===== config.mk =====
export PLATFORM = ihp-sg13g2
export DESIGN_NAME = morse_element_decoder
export DESIGN_NICKNAME = d
export VERILOG_FILES = /design/src/rtl/morse_element_decoder.sv
export SDC_FILE = /design/constraint.sdc
export NUM_CORES = 1
export LEC_CHECK = 0
export ABC_CLOCK_PERIOD_IN_PS = 1400
export BUFFER_PORTS_ARGS = -buffer_cell sg13g2_buf_2
export CAP_MARGIN = 40
export CORE_UTILIZATION = 40
export DETAILED_ROUTE_END_ITERATION = 10
export HOLD_SLACK_MARGIN = 0.02
export PLACE_DENSITY = 0.54
export SLEW_MARGIN = 20
export SYNTH_ARGS = -nofsm -noshare
export SYNTH_HDL_FRONTEND = slang
export SYNTH_SLANG_ARGS = --single-unit

===== constraint.sdc =====
create_clock -name CLK -period 1.4 [get_ports CLK]
set_clock_uncertainty 0.15 [all_clocks]
set_input_delay 0.14 -clock CLK [delete_from_list [all_inputs] [get_ports CLK]]
set_output_delay 0.14 -clock CLK [all_outputs]
set_load 0.02 [all_outputs]

===== src/rtl/morse_element_decoder.sv =====
// Morse receive stage: times marks/spaces of the keyed level in units, builds
// dot/dash patterns into characters and hands characters/word tokens out over valid/ready.
module morse_element_decoder #(
    parameter int CLK_SPEED  = 16_000_000,
    parameter int MAX_ELEMS  = 6,
    parameter int DASH_UNITS = 3,
    parameter int LETTER_GAP = 3,
    parameter int WORD_GAP   = 7,
    parameter int MAX_MARK   = 7
) (
    input  logic                 CLK,
    input  logic                 RST_N,
    input  logic                 UNIT_TICK,
    input  logic                 ONOFF,
    output logic                 OUT_VALID,
    input  logic                 OUT_READY,
    output logic [MAX_ELEMS-1:0] OUT_BITS,
    output logic [2:0]           OUT_LEN,
    output logic                 OUT_WORD,
    output logic                 OUT_ERR,
    output logic                 OVERFLOW
);

    if (CLK_SPEED <= 0 || MAX_ELEMS < 1 || MAX_ELEMS > 7) begin : g_bad_params
        $error("morse_element_decoder: illegal parameter set");
    end

    localparam logic [3:0] DASH4 = 4'(DASH_UNITS);
    localparam logic [3:0] LGAP4 = 4'(LETTER_GAP);
    localparam logic [3:0] WGAP4 = 4'(WORD_GAP);
    localparam logic [3:0] MMRK4 = 4'(MAX_MARK);
    localparam logic [2:0] MAXE3 = 3'(MAX_ELEMS);

    typedef enum logic [1:0] {IDLE, MARK, SPACE, WORDWAIT} state_t;

    state_t               state_q, state_d;
    logic                 s_meta_q, s_q, s_prev_q;
    logic [3:0]           cnt_q, cnt_d, cnt_inc;
    logic [MAX_ELEMS-1:0] elems_q, elems_d;
    logic [2:0]           nelem_q, nelem_d;
    logic                 err_q, err_d;
    logic                 rise, fall, at_letter, at_word;
    logic                 emit_char, emit_word;

    logic                 out_valid_q, out_valid_d;
    logic [MAX_ELEMS-1:0] out_bits_q, out_bits_d;
    logic [2:0]           out_len_q, out_len_d;
    logic                 out_word_q, out_word_d;
    logic                 out_err_q, out_err_d;
    logic                 ovf_q, ovf_d;

    always_ff @(posedge CLK) begin
        if (!RST_N) begin
            s_meta_q    <= 1'b0;
            s_q         <= 1'b0;
            s_prev_q    <= 1'b0;
            state_q     <= IDLE;
            cnt_q       <= '0;
            elems_q     <= '0;
            nelem_q     <= '0;
            err_q       <= 1'b0;
            out_valid_q <= 1'b0;
            out_bits_q  <= '0;
            out_len_q   <= '0;
            out_word_q  <= 1'b0;
            out_err_q   <= 1'b0;
            ovf_q       <= 1'b0;
        end else begin
            s_meta_q    <= ONOFF;
            s_q         <= s_meta_q;
            s_prev_q    <= s_q;
            state_q     <= state_d;
            cnt_q       <= cnt_d;
            elems_q     <= elems_d;
            nelem_q     <= nelem_d;
            err_q       <= err_d;
            out_valid_q <= out_valid_d;
            out_bits_q  <= out_bits_d;
            out_len_q   <= out_len_d;
            out_word_q  <= out_word_d;
            out_err_q   <= out_err_d;
            ovf_q       <= ovf_d;
        end
    end

    // Edges win over a coincident tick: classification sees the pre-increment count.
    always_comb begin
        rise      = s_q & ~s_prev_q;
        fall      = ~s_q & s_prev_q;
        cnt_inc   = (cnt_q == 4'hF) ? cnt_q : cnt_q + 4'd1;
        cnt_d     = (rise | fall) ? 4'd0 : (UNIT_TICK ? cnt_inc : cnt_q);
        at_letter = UNIT_TICK && (cnt_q + 4'd1 == LGAP4);
        at_word   = UNIT_TICK && (cnt_q + 4'd1 == WGAP4);
    end

    always_comb begin
        state_d   = state_q;
        elems_d   = elems_q;
        nelem_d   = nelem_q;
        err_d     = err_q;
        emit_char = 1'b0;
        emit_word = 1'b0;
        case (state_q)
            IDLE: begin
                if (rise) state_d = MARK;
            end
            MARK: begin
                if (fall) begin
                    if (cnt_q == 4'd0) begin
                        state_d = (nelem_q == 3'd0) ? WORDWAIT : SPACE;
                    end else begin
                        if (nelem_q == MAXE3) begin
                            err_d = 1'b1;
                        end else begin
                            elems_d[nelem_q] = (cnt_q >= DASH4);
                            nelem_d          = nelem_q + 3'd1;
                        end
                        if (cnt_q > MMRK4) err_d = 1'b1;
                        state_d = SPACE;
                    end
                end
            end
            SPACE: begin
                if (rise) begin
                    state_d = MARK;
                end else if (at_letter) begin
                    emit_char = 1'b1;
                    elems_d   = '0;
                    nelem_d   = '0;
                    err_d     = 1'b0;
                    state_d   = WORDWAIT;
                end
            end
            WORDWAIT: begin
                if (rise) begin
                    state_d = MARK;
                end else if (at_word) begin
                    emit_word = 1'b1;
                    state_d   = IDLE;
                end
            end
            default: state_d = IDLE;
        endcase
    end

    // Single output slot: a result arriving while the slot is stalled is dropped.
    always_comb begin
        out_valid_d = out_valid_q;
        out_bits_d  = out_bits_q;
        out_len_d   = out_len_q;
        out_word_d  = out_word_q;
        out_err_d   = out_err_q;
        ovf_d       = ovf_q;
        if (emit_char || emit_word) begin
            if (!out_valid_q || OUT_READY) begin
                out_valid_d = 1'b1;
                out_bits_d  = emit_word ? '0 : elems_q;
                out_len_d   = emit_word ? 3'd0 : nelem_q;
                out_word_d  = emit_word;
                out_err_d   = emit_word ? 1'b0 : err_q;
            end else begin
                ovf_d = 1'b1;
            end
        end else if (out_valid_q && OUT_READY) begin
            out_valid_d = 1'b0;
        end
    end

    assign OUT_VALID = out_valid_q;
    assign OUT_BITS  = out_bits_q;
    assign OUT_LEN   = out_len_q;
    assign OUT_WORD  = out_word_q;
    assign OUT_ERR   = out_err_q;
    assign OVERFLOW  = ovf_q;

endmodule


# Yosys cells after proc, flatten, opt, wreduce, memory -nomap -nowiden
# Index checks and enable logic that the tools add are counted.
word_totals:
  ff_bits: 32
  input_bits: 5
  output_inout_bits: 13
  elab_cells: 108
classes:
  n_addsub: 2
  order_cmp: 4
  n_eq_ne: 17
  muxes: 43
  bitwise_logic: 8
  reduce_logical: 20
op_table:
  columns: ["op", "n"]
  rows:
  - ["2-to-1 mux 6 bit", 6]
  - ["2-to-1 mux 1 bit", 19]
  - ["2-to-1 mux 3 bit", 6]
  - ["2-to-1 mux 2 bit", 6]
  - ["!= test 2 bit (second input constant)", 6]
  - ["case mux 6 bit (2 select lines)", 1]
  - ["AND reduction 6 bit", 2]
  - ["!= test 3 bit (second input constant)", 3]
  - ["case mux 2 bit (4 select lines)", 1]
  - ["AND reduction 2 bit", 4]
  - ["bitwise mux 6 bit", 1]
  - ["case mux 3 bit (2 select lines)", 1]
  - ["inverter 1 bit", 5]
  - ["adder 4 x 1 -> 4 bit (second input constant)", 1]
  - ["equality test 2 bit (second input constant)", 2]
  - ["equality test 4 x 2 -> 1 bit (second input constant)", 1]
  - ["equality test 4 x 3 -> 1 bit (second input constant)", 1]
  - ["equality test 4 bit (second input constant)", 1]
  - ["greater-or-equal comparator 4 x 2 -> 1 bit (second input constant)", 1]
  - ["greater-than comparator 4 x 3 -> 1 bit (second input constant)", 1]
  - ["logical AND 1 bit", 4]
  - ["logical NOT 4 bit", 1]
  - ["< comparator 3 x 4 -> 1 bit (second input constant)", 1]
  - ["AND reduction 4 bit", 1]
  - ["other kinds (15)", 18]

# Logic depth before layout (Yosys ltp)
# Gate-level depths: netlist (run 1).
depth:
  word_depth: 9
  depth_mapped: 6
  depth_no_buf: 5

# Least setup slack after synthesis (run 1)
# OpenSTA, ideal clock, no wires.
synth_path:
  path_type: "flip-flop to flip-flop"
  startpoint: "register state_q[1]"
  endpoint: "register err_q"
  setup_ns: 0.138
  arrival_ns: 0.882
  t_required_ns: 1.112
  setup_slack_ns: 0.230
  stages_incl_launch_ff: 6
  path_buffers: 0
  period_less_slack_ns: 1.170
  path_cell_list: "dfrbpq_1 nor2b_2 and4_2 or2_1 nand3_1 a221oi_1"
synth_between:
  elab_chain_cells: 3
  word_cells_on_any_way: 10
  classes_between: "7 x eq/ne; 1 x mux; 2 x reduce/logical"
synth_rtl:
  columns: ["item", "line_no", "source"]
  rows:
  - ["start: declaration", "36", "state_t state_q, state_d;"]
  - ["start signal: assignment", "72", "state_q <= state_d;"]
  - ["equality test 2 x 1 -> 1 bit / equality test 2 bit (equally long branches)", "103", "case (state_q)"]
  - ["!= test 3 bit (no line) (tied with other cells)", null, null]
  - ["AND reduction 6 bit (no line)", null, null]
  - ["end signal: assignment", "76", "err_q <= err_d;"]
  - ["end: declaration", "41", "logic err_q, err_d;"]
# Several ways; a longest one is shown, not always the timed one.
# A chain may end at the register's enable or synchronous reset.

# Worst setup path after layout (run 1)
layout_path:
  startpoint: "register cnt_q[1]"
  endpoint: "register out_len_q[0] (netlist: OUT_LEN[0])"
layout_between:
  elab_chain_cells: 8
  word_cells_on_any_way: 14
  classes_between: "1 x add/sub; 2 x eq/ne; 7 x mux; 4 x reduce/logical"
layout_rtl:
  columns: ["item", "line_no", "source"]
  rows:
  - ["start: declaration", "38", "logic [3:0] cnt_q, cnt_d, cnt_inc;"]
  - ["start signal: assignment", "73", "cnt_q <= cnt_d;"]
  - ["adder 4 x 1 -> 4 bit *", "92, 93", null]
  - ["equality test 4 x 2 -> 1 bit / equality test 4 x 3 -> 1 bit (equally long branches)", "92, 93", null]
  - ["logical AND 1 bit, on equally long branches", "92, 93", null]
  - ["2-to-1 mux 1 bit, on equally long branches", "126, 137", null]
  - ["2-to-1 mux 1 bit, on equally long branches", "124, 135", null]
  - ["2-to-1 mux 1 bit", "103", null]
  - ["logical OR 1 bit", "154", "if (emit_char || emit_word) begin"]
  - ["AND reduction 2 bit (no line)", null, null]
  - ["end signal: assignment", "79", "out_len_q <= out_len_d;"]
  - ["end: declaration", "47", "logic [2:0] out_len_q, out_len_d;"]
# Every way passes the cells marked *; elsewhere a longest branch is shown, timed or not.

==> impl_metrics.json, run 1 <==
{
  "outcome": "finished clean",
  "place_congestion": 0.455,
  "fin_crit_sh": 0.915,
  "multi_input_area_sq_mm": 0.00155,
  "grt_pass1_wl_microns": 10200,
  "cp.arrival_ns": 1.23,
  "grt_max_degree": 9,
  "powerDensity_mw_per_mm2": 473,
  "rsz0062_at_grt": "no",
  "cts.path.max_buffers": 2,
  "via_per_inst": 5.83,
  "die_h_microns": 126,
  "min_path_type": "in2reg",
  "cts_htree_levels": 3,
  "final_core_util": 0.503,
  "drtIter0Drc": 69,
  "fillerInstances": 493,
  "routedWlPerCell_microns": 21.3,
  "placed_cells": 282,
  "path_clk_slew_ns": 0.04,
  "critPathKind": "reg2reg",
  "finalSetupTns_ns": 0,
  "numPortBuffers": 17,
  "max_cap_violations": 0,
  "tightest_slew_ns": 0.243,
  "syn_area_sq_mm": 0.00330,
  "io_pins": 18,
  "fin_nets": 303,
  "crit_path_top_delay_cell": "dfrbpq_1",
  "place_hpwl_microns": 4770,
  "syn_inst": 222,
  "start_kind": "flop",
  "ant_nets": 0,
  "initial_utilization": 0.420,
  "r2r_slack_ns": 0.12,
  "coreArea_sq_mm": 0.00785,
  "cts-root-buf": "buf_4",
  "firstDrtPassIters": 4,
  "fmax_mhz": 780,
  "period_needed_ns": 1.28,
  "yosys_register_bits": 32,
  "drc_errors": 0,
  "fin_cells": 296,
  "setup_viol_count_final": 0,
  "die_w_microns": 126,
  "vias": 1727,
  "first_global_vias": 1796,
  "drv_fanout": 0,
  "postSynthAreaPerCell_sq_um": 14.9,
  "numCtsBuffers": 9,
  "ys_seq_area_frac": 0.475,
  "diodes": 0,
  "die-area_sq_mm": 0.0158,
  "path_cells": "and2_2, nand4_1, or3_1, buf_2, nand3_1, o21ai_1",
  "synth.distinct_cells": 32,
  "taps": 0,
  "track_usage": 0.0592,
  "clock_sinks": 32,
  "rows": 23,
  "layout-drive-gt1-share": 0.145,
  "irDropWorstVdd_mv": 4.39,
  "seqCellArea_sq_mm": 0.00157,
  "clk_latency_ns": 0.23,
  "hold_viol": 0,
  "grt_antenna_before_repair": 0,
  "timing.slew.headroom": 0.903,
  "finalWirelength_microns": 6300,
  "worstPathRequired_ns": 1.35,
  "leakage_nw": 253,
  "overflow": 0,
  "cp_max_fo": 7,
  "cp-end-kind": "flop",
  "synthToLayoutAreaGrowth_pct": 19.5,
  "max_stage_delay_ns": 0.23,
  "drv_slew": 0,
  "cts_tree": "built",
  "synth_warnings": 1
}
-- placed cells by master (no fill, tap or decap), types with 9 or more instances in the layout --
cell,instances
a21oi_1,11
a22oi_1,9
nor3_1,20
dfrbpq_1,32
nand4_1,12
buf_1,19
tiehi,32
o21ai_1,22
nand2_1,14
buf_4,9
inv_1,12
nor2_1,16
buf_2,22
nand3_1,23
-- routing by layer --
metal   vias up  part of all wire  GRT usage  wire length, microns
Metal1      933                 -          -                     -
Metal2      765              0.53      0.145                  3340
Metal3       29              0.45     0.0970                  2840
Metal4        0             0.020          0                   125
Metal5        -                 0          0                     0
-- per-stage QoR --
stage	setup slack, ns	hold slack, ns	cell area (sq um)	power [mW]
floorplan	0.230	0.0813	3520	1.39
global placement	0.104	0.123	3750	1.42
detailed placement	0.0922	0.122	3750	1.42
CTS	0.0774	0.0424	3930	1.88
global route	0.0104	0.0425	3940	1.94
finish	0.118	0.0623	3940	1.86
-- registers in the layout, indices dropped and copies added (netlist names), 2 cells and up --
signal and flops:
OUT_BITS 6, elems_q 6, cnt_q 4, OUT_LEN 3
nelem_q 3, state_q 2
-- synthesized netlist by cell type (all sizes together) --
library cell  instances  share of area
buf                  10          0.030
nand2b                7          0.021
nor2b                 6          0.018
o21ai                22          0.061
a21oi                11          0.030
nand4                12          0.040
or2                   4          0.012
or3                   1         0.0039
nand2                16          0.037
nor2                 19          0.045
and2                  7          0.020
dfrbpq               32           0.48
and4                  2         0.0094
and3                  2         0.0077
nor3                 20          0.055
nand3                23          0.063
a221oi                2         0.0088
inv                  13          0.022
nor4                  3         0.0099
tiehi                 1         0.0022
a22oi                 9          0.030
-- repair_timing --
action	4_1_cts	5_1_grt
hold endpoints to repair	5	0
endpoints found under the setup margin	0	6
setup buffers	0	2
hold buffers	3	0
gates resized for setup	0	1
-- where the power goes --
| group | internal (mW) | switching (mW) |
|---|---|---|
| clock network | 0.235 | 0.217 |
| registers | 1.27 | 0.0139 |
| logic | 0.0461 | 0.0846 |
-- area by class of cell --
class,instances,area share
timing repair buffer,44,0.0980
sequential,32,0.398
inverter,13,0.0184
multi-input combinational,166,0.394
tie,32,0.0589
clock buffer,9,0.0331
-- cells by family (layout without fill, tap and decap cells) --
logic type,count (synthesis),after routing,synth area share
AND/OR/NAND/NOR,122,122,0.342
AO/OA/AOI/OAI,44,44,0.129
flip-flops,32,32,0.475
buffers and inverters,23,66,0.0517
other,1,32,0.00220
-- critical path, delay by kind of cell (launching register included) --
kind	cells	cell delay (ns)
and+or+nand+nor	4	0.58
DFF	1	0.23
AOI/OAI and AO/OA	1	0.06
buffers and inverters	1	0.14
-- path summary, 6_finish.rpt --
| kind | startpoint | endpoint | cells after the start |
|---|---|---|---|
| worst min-delay path | UNIT_TICK | cnt_q[2]$_SDFFE_PP0P_ | 5 |
| worst min register to register | s_meta_q$_SDFF_PN0_ | s_q$_SDFF_PN0_ | 1 |
| worst max register to register | cnt_q[1]$_SDFFE_PP0P_ | OUT_LEN[0]$_SDFFE_PN0P_ | 6 |
| worst max-delay path | cnt_q[1]$_SDFFE_PP0P_ | OUT_LEN[0]$_SDFFE_PN0P_ | 6 |
No activity file was read; power rests on OpenSTA's default activity.
==> run 2: changes to the inputs <==
Settings changed: SETUP_SLACK_MARGIN from default to 0.3.
==> run 2 against run 1 <==
  * Non-clock buffer count grew 26
  * Critical endpoint is now nelem_q[0]$_SDFFE_PN0P_
  * Setup slack gained 0.099 ns
  * Register-to-register slack improved by 0.099 ns
  * Via count is 8.0% higher
==> impl_metrics.json, run 2 (synthesized netlist as in run 1, its figures left out) <==
{
  "taps": 0,
  "die_w_microns": 126,
  "layout_commonest_cell": "buf_1",
  "cts_htree_levels": 3,
  "place_hpwl_microns": 4870,
  "crit_path_top_delay_cell": "dfrbpq_2",
  "timing.critical_path.buf_inv": 1,
  "multi_input_area_sq_mm": 0.00167,
  "hold_end": "OVERFLOW$_SDFFE_PN0P_",
  "cp-startpoint": "state_q[1]$_SDFFE_PN0P_",
  "cp_top_family": "simple AND/OR/NAND/NOR gates",
  "grt_pass1_wl_microns": 11000,
  "finalWirelength_microns": 7020,
  "start_kind": "flop",
  "cts.path.max_buffers": 2,
  "finalSetupTns_ns": 0,
  "numPortBuffers": 17,
  "clk_latency_ns": 0.23,
  "period_needed_ns": 1.18,
  "track_usage": 0.0636,
  "wl_metal2_microns": 4060,
  "worstPathRequired_ns": 1.35,
  "fin_nets": 329,
  "drv_slew": 0,
  "min_path_type": "in2reg",
  "clock_sinks": 32,
  "place_congestion": 0.455,
  "seqCellArea_sq_mm": 0.00158,
  "final_core_util": 0.559,
  "fmax_mhz": 845,
  "grt_max_degree": 9,
  "total_power_mw": 1.98,
  "cts-root-buf": "buf_4",
  "layout-drive-gt1-share": 0.247,
  "min_path_cells": 4,
  "fin_cells": 328,
  "cp.arrival_ns": 1.14,
  "critPathKind": "reg2reg",
  "cp-end-kind": "flop",
  "rsz0062_at_grt": "yes",
  "timing.slew.headroom": 0.909,
  "drc_errors": 0,
  "numCtsBuffers": 9,
  "hp-start": "OUT_READY",
  "dr_wl_metal4_microns": 166,
  "holdWs_ns": 0.0289,
  "overflow": 0,
  "die-area_sq_mm": 0.0158,
  "routed-wl-metal3_microns": 2790,
  "placed_cells": 281,
  "powerDensity_mw_per_mm2": 453,
  "grt_antenna_before_repair": 0,
  "initial_utilization": 0.420,
  "diodes": 0,
  "die_h_microns": 126,
  "path_cells": "nor2b_2, and4_2, nor2_2, buf_8, o21ai_1, a21oi_1",
  "setup_viol_count_final": 0,
  "drv_fanout": 0,
  "cp_max_fo": 6,
  "tightest_slew_ns": 0.227,
  "fin_crit_sh": 0.845,
  "drtIter0Drc": 133,
  "r2r_slack_ns": 0.22,
  "rows": 23,
  "final_cell_mix": "41 x buf_1, 32 x tiehi, 27 x buf_2",
  "fillerInstances": 475,
  "r2r-end": "nelem_q[0]$_SDFFE_PN0P_",
  "vias": 1865,
  "regToRegStartpoint": "state_q[1]$_SDFFE_PN0P_",
  "ant_nets": 0,
  "via_per_inst": 5.69,
  "cts_tree": "built",
  "hold_viol": 0,
  "routedWlPerCell_microns": 21.4,
  "reg2regPathDepth": 6,
  "coreArea_sq_mm": 0.00785,
  "outcome": "finished clean",
  "synthToLayoutAreaGrowth_pct": 32.8,
  "io_pins": 18,
  "max_stage_delay_ns": 0.22,
  "max_cap_violations": 0,
  "leakage_nw": 230,
  "firstDrtPassIters": 4,
  "path_clk_slew_ns": 0.05,
  "irDropWorstVdd_mv": 3.87,
  "first_global_vias": 1845
}
[run 2: changes by cell type in the layout (fill, tap and decap cells not counted), sizes merged]
cell / previous run / this run
buf: 50 / 82
[run 2: per-stage QoR]
step	area, sq um	setup slack, ns
5_1_grt	4380	0.143
3_3_place_gp	3810	0.0785
2_1_floorplan	3570	0.280
4_1_cts	4200	0.216
3_5_place_dp	3810	0.0725
6_report	4380	0.217
[run 2: layer usage]
layer	vias up	global-route usage	share of wire
Metal1	995	-	-
Metal2	828	0.169	0.58
Metal3	40	0.0947	0.40
Metal4	2	0	0.024
Metal5	-	0	0.00028
[run 2: timing repair]
action | CTS | global route
pin swaps | 16 | 18
endpoints found under the setup margin | 23 | 26
endpoints found under the hold margin | 4 | 0
hold buffers | 3 | 0
setup buffers | 16 | 13
resized for setup | 16 | 16
[run 2: worst max path at each step]
stage	endpoint	slack, ns	cells past startpoint
3_3_place_gp	elems_q[0]$_SDFFE_PN0P_	0.08	6
5_1_grt	elems_q[1]$_SDFFE_PN0P_	0.14	6
6_report	nelem_q[0]$_SDFFE_PN0P_	0.22	6
2_1_floorplan	OUT_ERR$_SDFFE_PN0P_	0.28	6
4_1_cts	OUT_ERR$_SDFFE_PN0P_	0.22	6
3_5_place_dp	elems_q[0]$_SDFFE_PN0P_	0.07	6
[run 2: tightest hold or removal path: stages]
cell and delay (ns):
buf_2 0.05, nor2b_1 0.07, a21oi_1 0.08, nor2_1 0.03
[run 2: report_power, final]
part / internal, mW / switching (mW)
Sequential: 1.27 / 0.0141
Clock: 0.283 / 0.247
Combinational: 0.0672 / 0.102
[run 2: area by class of cell]
class                   count  share of cell area
inverters                  13              0.0166
multi-input cells         166               0.381
repair buffers             70               0.148
tie cells                  32              0.0530
flip-flops and latches     32               0.361
clock buffers              15              0.0398
==> run 3: changes to the inputs <==
Settings changed: ABC_AREA from default to 1, ABC_CLOCK_PERIOD_IN_PS 1400 to 950, PLACE_DENSITY 0.54 to 0.57.
Clock period 1.4 ns to 0.95 ns, I/O delays scaled along.
==> run 3 against run 2 <==
  * The flow now finishes with violations (negative hold slack, negative setup slack)
  * Sequential share of layout area fell by 3.3 points
  * Via count fell by 1.8%
  * Power rose by 84%
  * Global-route usage rose by 0.057 points
  * Cell count rose by 12%
  * Register-to-register slack got worse by 0.54 ns
  * Worst hold slack got worse by 0.11 ns
  * First-iteration DRC count fell by 6.8%
  * Combinational power rose to 5.3 times the previous value
  * Largest cell class is now registers
==> impl_metrics.json, run 3 <==
{
  "r2r_slack_ns": -0.32,
  "cts_hold_buf": 1,
  "worstPathRequired_ns": 0.91,
  "p_int_mw": 2.78,
  "seqPwrFrac": 0.546,
  "postSynthAreaPerCell_sq_um": 14.3,
  "rows": 22,
  "cp-end-kind": "flop",
  "cp.arrival_ns": 1.24,
  "post-place-ws_ns": -0.343,
  "drtIter0Drc": 124,
  "setup_viol_count_final": 25,
  "grt.metal4_usage": 0,
  "syn_area_sq_mm": 0.00311,
  "fin_crit_sh": 1.34,
  "p_sw_frac": 0.239,
  "synth-main-ff-cell": "dfrbpq_1",
  "synth_area_leaders": "dfrbpq_1 50%, nand2_1 12%, a21oi_1 9.0%, nand4_1 5.6%, nand3_1 3.5%",
  "cts-root-buf": "buf_4",
  "start_kind": "flop",
  "initial_utilization": 0.426,
  "grt.busiest_layer": "Metal2",
  "dpl_cell_area_sq_mm": 0.00401,
  "yosys_register_bits": 32,
  "final_cell_mix": "81 x buf_1, 32 x tiehi, 29 x nand2_1",
  "grt_pass1_wl_microns": 11100,
  "path_clk_slew_ns": 0.04,
  "clockPowerShare": 0.208,
  "clock_sinks": 32,
  "finalWirelength_microns": 6620,
  "synthTopCellsByCount": "50 x nand2_1, 32 x dfrbpq_1, 31 x a21oi_1, 17 x inv_1, 16 x nand4_1",
  "ant_nets": 0,
  "io_pins": 18,
  "fin_area_sq_mm": 0.00488,
  "p_comb_frac": 0.246,
  "drc_errors": 0,
  "seqCellArea_sq_mm": 0.00160,
  "die_w_microns": 123,
  "first_global_vias": 1863,
  "layout_commonest_cell": "buf_1",
  "syn_inst": 217,
  "tightest_slew_ns": 0.216,
  "holdWs_ns": -0.0815,
  "drv_slew": 0,
  "synthToLayoutAreaGrowth_pct": 56.6,
  "synth_top_cell_by_area": "dfrbpq_1",
  "track_usage": 0.0642,
  "place_congestion": 0.461,
  "irDropWorstVdd_mv": 16.2,
  "violations": "negative hold slack, negative setup slack",
  "placed_cells": 324,
  "cts_htree_levels": 3,
  "cp_max_fo": 6,
  "cts.path.max_buffers": 2,
  "die_h_microns": 123,
  "fillerInstances": 401,
  "grt_max_degree": 9,
  "vias": 1832,
  "numPortBuffers": 17,
  "taps": 0,
  "via_per_inst": 4.98,
  "timing.slew.headroom": 0.914,
  "multi_input_area_sq_mm": 0.00153,
  "use_metal3": 0.0863,
  "place_hpwl_microns": 4720,
  "rsz0062_at_grt": "yes",
  "synth.distinct_cells": 21,
  "final.setup.worst_slack_ns": -0.325,
  "layout-drive-gt1-share": 0.342,
  "firstDrtPassIters": 4,
  "outcome": "finished with violations",
  "fin_nets": 369,
  "critPathKind": "reg2reg",
  "clk_latency_ns": 0.23,
  "yosysTopAreaCellShare": 0.504,
  "cts_tree": "built",
  "hold_viol": 4,
  "powerDensity_mw_per_mm2": 750,
  "synth_warnings": 1,
  "numCtsBuffers": 9,
  "period_needed_ns": 1.27,
  "fmax_mhz": 784,
  "switching_power_mw": 0.875,
  "grt_antenna_before_repair": 0,
  "coreArea_sq_mm": 0.00730,
  "leakage_nw": 179,
  "die-area_sq_mm": 0.0152,
  "synth.most_common_cell": "nand2_1",
  "drv_fanout": 0,
  "routedWlPerCell_microns": 18.0,
  "ys_seq_area_frac": 0.504,
  "fin_cells": 368,
  "overflow": 0,
  "max_cap_violations": 0,
  "min_path_type": "in2reg",
  "diodes": 0,
  "use_metal2": 0.183
}
## run 3: cell types whose count changed in the layout (fill, tap and decap cells not counted), sizes merged, moves of 11 or more
cell and delta:
a21oi +20, buf +43, nand2 +37, nand3 -11
nor3 -14, o21ai -19
## run 3: path summary, 6_finish.rpt
path                            cells after the start                 endpoint                     from
worst min-delay path                                3           s_q$_SDFF_PN0_                    RST_N
worst min register to register                      2           s_q$_SDFF_PN0_      s_meta_q$_SDFF_PN0_
worst max register to register                     11  nelem_q[0]$_SDFFE_PN0P_  state_q[1]$_SDFFE_PN0P_
worst max-delay path                               11  nelem_q[0]$_SDFFE_PN0P_  state_q[1]$_SDFFE_PN0P_
## run 3: area by class of cell
class	instances	area share
repair buffers	111	0.243
multi-input cells	156	0.315
inverters	22	0.0301
tie cells	32	0.0476
flip-flops and latches	32	0.329
clock buffers	15	0.0357
## run 3: kinds of logic after synthesis
| group | Yosys count | synth area share |
|---|---|---|
| AND/OR/NAND/NOR | 120 | 0.329 |
| AO/OA/AOI/OAI | 36 | 0.106 |
| flip-flops | 32 | 0.504 |
| buffers and inverters | 28 | 0.0589 |
| other | 1 | 0.00233 |
## run 3: layer usage
layer	wire [microns]	vias to the layer above
Metal4	213	4
Metal1	-	1019
Metal5	10	-
Metal3	2530	47
Metal2	3880	762
## run 3: through the flow
stage               hold slack (ns)   util  setup TNS [ns]  power [mW]
floorplan                    0.0243      -           -5.07        2.42
global placement             0.0929  0.549           -6.36        2.76
detailed placement            0.107  0.549           -7.42        2.77
CTS                         -0.0898  0.642           -6.95        3.60
global route                -0.0888  0.668           -9.34        3.85
finish                      -0.0815  0.668           -7.17        3.66
## run 3: power by group through the flow
stage	Sequential [mW]	Combinational (mW)	Clock, mW
floorplan	2.02	0.399	0
global placement	2.01	0.746	0
detailed placement	2.01	0.756	0
CTS	2.00	0.816	0.785
global route	2.00	1.00	0.847
finish	2.00	0.900	0.762
## run 3: critical path: stages (launching register included)
cell and delay (ns):
dfrbpq_2 0.21, inv_2 0.03, nor2_2 0.06, buf_1 0.08, nand2_1 0.05, nand2_2 0.05, nor2_2 0.07, nand3_1 0.13
buf_2 0.13, buf_8 0.08, o21ai_1 0.09, nor2_1 0.06
## run 3: what timing repair did
action	CTS	global route
pin swaps	12	15
resized for setup	58	22
gates cloned	0	0
setup buffers	18	10
setup endpoints to repair	42	43
endpoints found under the hold margin	7	4
